$ cat config.mk
export PLATFORM = asap7
export DESIGN_NAME = addsub_mw_seq
export DESIGN_NICKNAME = d
export VERILOG_FILES = /design/src/rtl/addsub_mw_seq.sv
export SDC_FILE = /design/constraint.sdc
export NUM_CORES = 1
export LEC_CHECK = 0
export ABC_CLOCK_PERIOD_IN_PS = 400
export BUFFER_PORTS_ARGS = -buffer_cell BUFx2_ASAP7_75t_R
export CORE_MARGIN = 1
export CORE_UTILIZATION = 44
export CORNER = WC
export CTS_CLUSTER_SIZE = 20
export DETAILED_ROUTE_END_ITERATION = 7
export HOLD_SLACK_MARGIN = 2.0
export PLACE_DENSITY = 0.82
export SLEW_MARGIN = 5
export SYNTH_ARGS = -nofsm -noshare
export SYNTH_HDL_FRONTEND = slang
export SYNTH_SLANG_ARGS = --single-unit
$ cat constraint.sdc
# times in ps, capacitances in fF
create_clock -name clk -period 400 [get_ports clk]
set_clock_uncertainty 10 [all_clocks]
set_input_delay 40 -clock clk [delete_from_list [all_inputs] [get_ports clk]]
set_output_delay 40 -clock clk [all_outputs]
set_load 0.5 [all_outputs]
$ cat src/rtl/addsub_mw_seq.sv
// addsub_mw_seq: multi-word sequencer for an external 32-bit add/sub unit.
// A command is accepted, operand word pairs stream through the unit LSW first,
// and the carry is chained between words. The result stream carries a final
// carry and a signed-overflow flag on its last word.
//
// Handshake rule on every interface (cmd, in, out): a transfer happens on a
// rising clk edge where valid and ready are both high. A producer holds its
// payload stable while valid is high and ready is low. Ready may depend
// combinationally on the consumer side (in_ready follows out_ready), but
// valid never depends on ready.
module addsub_mw_seq #(
  parameter int MAX_WORDS = 4,
  parameter int LEN_W     = 3
) (
  input  logic             clk,
  input  logic             rst,
  input  logic             cmd_valid,
  output logic             cmd_ready,
  input  logic             cmd_sub,
  input  logic [LEN_W-1:0] cmd_len,
  input  logic             in_valid,
  output logic             in_ready,
  input  logic [31:0]      in_a,
  input  logic [31:0]      in_b,
  output logic [31:0]      au_a,
  output logic [31:0]      au_b,
  output logic             au_ctrl,
  output logic             au_cin,
  input  logic [31:0]      au_s,
  input  logic             au_cout,
  output logic             out_valid,
  input  logic             out_ready,
  output logic [31:0]      out_s,
  output logic             out_last,
  output logic             out_carry,
  output logic             out_ovf,
  output logic             busy,
  output logic             err
);

  typedef enum logic [1:0] {
    IDLE  = 2'd0,
    RUN   = 2'd1,
    DRAIN = 2'd2
  } state_t;

  localparam logic [LEN_W-1:0] MAX_LEN = LEN_W'(MAX_WORDS);
  localparam logic [LEN_W-1:0] ONE     = LEN_W'(1);
  localparam logic [LEN_W-1:0] ZERO    = '0;

  state_t           state_q, state_d;
  logic [LEN_W-1:0] cnt_q, cnt_d;
  logic [LEN_W-1:0] len_q, len_d;
  logic             sub_q, sub_d;
  logic             carry_q, carry_d;
  logic             out_valid_q, out_valid_d;
  logic [31:0]      out_s_q, out_s_d;
  logic             out_last_q, out_last_d;
  logic             out_carry_q, out_carry_d;
  logic             out_ovf_q, out_ovf_d;
  logic             err_q, err_d;

  logic cmd_hs;
  logic in_hs;
  logic out_hs;
  logic len_legal;
  logic last_word;
  logic beff_msb;

  // Handshake qualifiers and unit drive; the unit is purely combinational.
  always_comb begin
    cmd_ready = (state_q == IDLE);
    in_ready  = (state_q == RUN) && (!out_valid_q || out_ready);
    cmd_hs    = cmd_valid && cmd_ready;
    in_hs     = in_valid && in_ready;
    out_hs    = out_valid_q && out_ready;
    len_legal = (cmd_len != ZERO) && (cmd_len <= MAX_LEN);
    last_word = (cnt_q == (len_q - ONE));
    beff_msb  = sub_q ? ~in_b[31] : in_b[31];
    au_a      = in_a;
    au_b      = in_b;
    au_ctrl   = sub_q;
    // First word takes the subtract "+1"; later words take the chained carry.
    au_cin    = (cnt_q == ZERO) ? sub_q : carry_q;
  end

  // Next-state: command capture, carry chain, single output register.
  always_comb begin
    state_d     = state_q;
    cnt_d       = cnt_q;
    len_d       = len_q;
    sub_d       = sub_q;
    carry_d     = carry_q;
    out_valid_d = out_valid_q;
    out_s_d     = out_s_q;
    out_last_d  = out_last_q;
    out_carry_d = out_carry_q;
    out_ovf_d   = out_ovf_q;
    err_d       = 1'b0;

    case (state_q)
      IDLE: begin
        if (cmd_hs) begin
          if (len_legal) begin
            sub_d   = cmd_sub;
            len_d   = cmd_len;
            cnt_d   = ZERO;
            carry_d = 1'b0;
            state_d = RUN;
          end else begin
            // Illegal length: the command is consumed and flagged, no work done.
            err_d = 1'b1;
          end
        end
      end
      RUN: begin
        if (in_hs) begin
          carry_d = au_cout;
          cnt_d   = cnt_q + ONE;
          if (last_word) begin
            state_d = DRAIN;
          end
        end
      end
      DRAIN: begin
        if (out_hs && out_last_q) begin
          state_d = IDLE;
        end
      end
      default: state_d = IDLE;
    endcase

    // A new word may load in the same cycle the previous one is taken.
    if (in_hs) begin
      out_valid_d = 1'b1;
      out_s_d     = au_s;
      out_last_d  = last_word;
      if (last_word) begin
        out_carry_d = au_cout;
        out_ovf_d   = (in_a[31] == beff_msb) && (au_s[31] != in_a[31]);
      end
    end else if (out_hs) begin
      out_valid_d = 1'b0;
      out_last_d  = 1'b0;
    end
  end

  // State register with synchronous reset; reset drops any partial result.
  always_ff @(posedge clk) begin
    if (rst) begin
      state_q     <= IDLE;
      cnt_q       <= '0;
      len_q       <= '0;
      sub_q       <= 1'b0;
      carry_q     <= 1'b0;
      out_valid_q <= 1'b0;
      out_s_q     <= '0;
      out_last_q  <= 1'b0;
      out_carry_q <= 1'b0;
      out_ovf_q   <= 1'b0;
      err_q       <= 1'b0;
    end else begin
      state_q     <= state_d;
      cnt_q       <= cnt_d;
      len_q       <= len_d;
      sub_q       <= sub_d;
      carry_q     <= carry_d;
      out_valid_q <= out_valid_d;
      out_s_q     <= out_s_d;
      out_last_q  <= out_last_d;
      out_carry_q <= out_carry_d;
      out_ovf_q   <= out_ovf_d;
      err_q       <= err_d;
    end
  end

  assign out_valid = out_valid_q;
  assign out_s     = out_s_q;
  assign out_last  = out_last_q;
  assign out_carry = out_carry_q;
  assign out_ovf   = out_ovf_q;
  assign busy      = (state_q != IDLE);
  assign err       = err_q;

endmodule

==> reports/qor.csv <==
stage,metric,value,unit
clock_tree,cts_tree,built,
synth,synthCells,346,
worst_setup_path,crit_path_start_kind,flop,
synth,synth_compound_area_share,15.23,%
global_routing,grt_pass1_vias,2593,
route,ant_nets,0,
worst_setup_path,worstPathRequired,472,ps
route,vias,2603,
sta,finalHoldViolations,0,
floorplan,dieArea,133.9,µm²
synth,ys.flop_type,DFFHQNx1,
floorplan,die_h,11.57,µm
floorplan,io_pins,212,
synth,ys_async_sr_fraction,0,%
sta,final_max_slew_viol_count,0,
route,first_pass_iters,2,
sta,fmax,2.524,GHz
route,wirelength,705,µm
sta,fin_crit,396.2,ps
cells_and_area,stdcell_area,40.52,µm²
clock_tree,numClockSinks,47,
synth,synth-warning-count,1,
cells_and_area,layout-drive-gt1-share,59.14,%
min_path,hold_class,in -> reg,
clock_tree,ctsHtreeMaxLevel,2,
synth,ys_seq_elements,47,
route,via_per_inst,6.198,
route,post_drt_wl_per_cell,1.679,µm
sta,timing.final.crit_share,99.05,%
worst_setup_path,path_max_fanout,37,
clock_tree,clk_pin_slew,69,ps
clock_tree,root_buffer,BUFx2,
synth,syn_area,40.31,µm²
worst_setup_path,crit_chain,"NOR2x1, OR4x1, BUFx6f, OR2x4, OA211x2",
place,place_congestion,0.5122,
cells_and_area,num-nets-final,455,
sta,hold_ws,8.052,ps
place,portBuffers,87,
clock_tree,clkLatencyLatePin,84,ps
floorplan,core,89.81,µm²
cells_and_area,fillers,455,
synth,synth_comb_area_leader,buffers and inverters,
global_routing,grt_overflow,0,
worst_setup_path,cpPeakStageDelay,113,ps
global_routing,grt_max_degree,38,
cells_and_area,multiInputGateArea,13.49,µm²
cells_and_area,stdcell_count,420,
place,hpwlAfterDp,524.7,µm
synth,synthSimpleGateAreaFrac,17.40,%
worst_setup_path,end_kind,flop,
clock_tree,cts_made_buffers,5,
global_routing,grt_pass1_wl,1147,µm
worst_setup_path,worstSetupPathType,reg -> reg,
place,place_area,38.78,µm²
cells_and_area,synthToLayoutAreaGrowth,0.5055,%
route,drt_iter0_markers,29,
place,place_inst,397,
synth,synth_nets,452,
power,power.density,5466,mW/mm²
cells_and_area,regArea,13.71,µm²
synth,synth-xor-area-share,0.7957,%
flow_run,drv_cap,0,
synth,yosysUniqueCellTypes,27,
floorplan,initial_core_util,44.89,%
cells_and_area,final_util,45.11,%
sta,tightest_slew,122.2,ps
power,peakVddDrop,0.001601,V
clock_tree,cts_buffer_depth,2,
synth,avgSynthCellArea,0.1165,µm²
route,drc,0,
worst_setup_path,cp_slowest_cell,DFFHQNx1,
power,p_leak,555.7,nW
synth,yosysSeqAreaShare,34.00,%
cells_and_area,diodes,0,
synth,synthAdderAreaFrac,0,%
worst_setup_path,crit_arrival,468,ps
outcome,status,finished clean,
sta,slew_headroom,61.81,%
global_routing,track_usage,6.318,%
floorplan,row_count,35,
floorplan,die_w,11.57,µm
sta,finalSetupViolations,0,
worst max-delay path: cells and delay by family, from the launching register on:
kind | cells | cell delay [ps]
AOI/OAI and AO/OA | 1 | 53
buffers and inverters | 1 | 48
DFF | 1 | 113
and+or+nand+nor | 3 | 160
final timing paths:
path                    from  cells past startpoint  slack (ps)   endpoint
setup / recovery   out_valid                      5           4   out_s[6]
hold / removal    cmd_len[2]                      3           8        err
setup reg to reg   out_valid                      5           4   out_s[6]
hold reg to reg    out_s[31]                      2         102  out_s[31]
cell families after synthesis:
kind of cell,Yosys count
xor gates and xnor gates,2
DFF,47
buffers and inverters,168
AOI/OAI and AO/OA,54
and+or+nand+nor,75
layer usage:
metal / track usage (%) / wire length (µm)
M6: 1.031 / 7
M7: 0 / 0
M3: 11.71 / 294
M5: 2.802 / 57
M4: 3.270 / 92
M2: 12.80 / 253
cell usage in the layout (no fill, tap or decap):
cell,n
BUFx2,109
INVx1,52
DFFHQNx1,47
OA211x2,38
OR2x2,26
NAND2x1,8
OR2x4,8
AND3x1,8
OA21x2,7
AND4x1,5
OR3x1,5
AO21x1,5
AND2x2,5
NOR2x1,4
BUFx3,4
INVx3,3
OR4x1,3
BUFx6f,3
AND3x2,1
INVx2,1
XOR2x2,1
OAI21x1,1
AND5x1,1
NOR3x1,1
AOI21x1,1
XNOR2x2,1
AOI211x1,1
OAI22x1,1
stage by stage:
stage	total power, mW	setup TNS (ps)	setup slack, ps
6_report	0.2215	0	3.810
5_1_grt	0.2298	-3.981	-1.595
4_1_cts	0.2228	0	7.486
3_5_place_dp	0.1758	0	17.87
3_3_place_gp	0.1752	0	23.25
2_1_floorplan	0.1801	0	11.79
synth_stat cells, types with 4 or more instances:
master	number	area, µm²
OR2x2	26	2.274
AND3x1	9	0.7873
INVx1	53	2.318
OR2x4	8	0.9331
OA211x2	38	4.432
AO21x1	5	0.4374
OA21x2	7	0.7144
AND4x1	5	0.5103
BUFx6f	25	3.645
DFFHQNx1	47	13.71
NOR2x1	4	0.3499
BUFx2	83	6.051
OR3x1	5	0.4374
NAND2x1	8	0.6998
AND2x2	5	0.4374
final cells by class:
type,instances,share of cell area (%)
multi-input combinational,131,33.29
clock buffer,6,1.080
sequential,47,33.83
timing repair buffer,110,20.48
inverter,54,5.937
clock inverter,2,0.3598
tap,70,5.038
registers in the layout, summed over array words and instances (netlist names), 2 cells and up:
register,flops
state_q,2
len_q,3
cnt_q,3
out_s,32
where the power goes:
group | switching [mW] | internal (mW)
registers | 0.00324 | 0.120
logic | 0.0204 | 0.0284
clock network | 0.0347 | 0.0138
what timing repair did:
item | CTS | global route
endpoints found under the setup margin | 1 | 8
hold endpoints to repair | 9 | 0
setup buffers | 1 | 6
gates resized for setup | 0 | 2
hold buffers | 8 | 0
gates cloned | 0 | 0
Power figures use the tool's default switching activity.
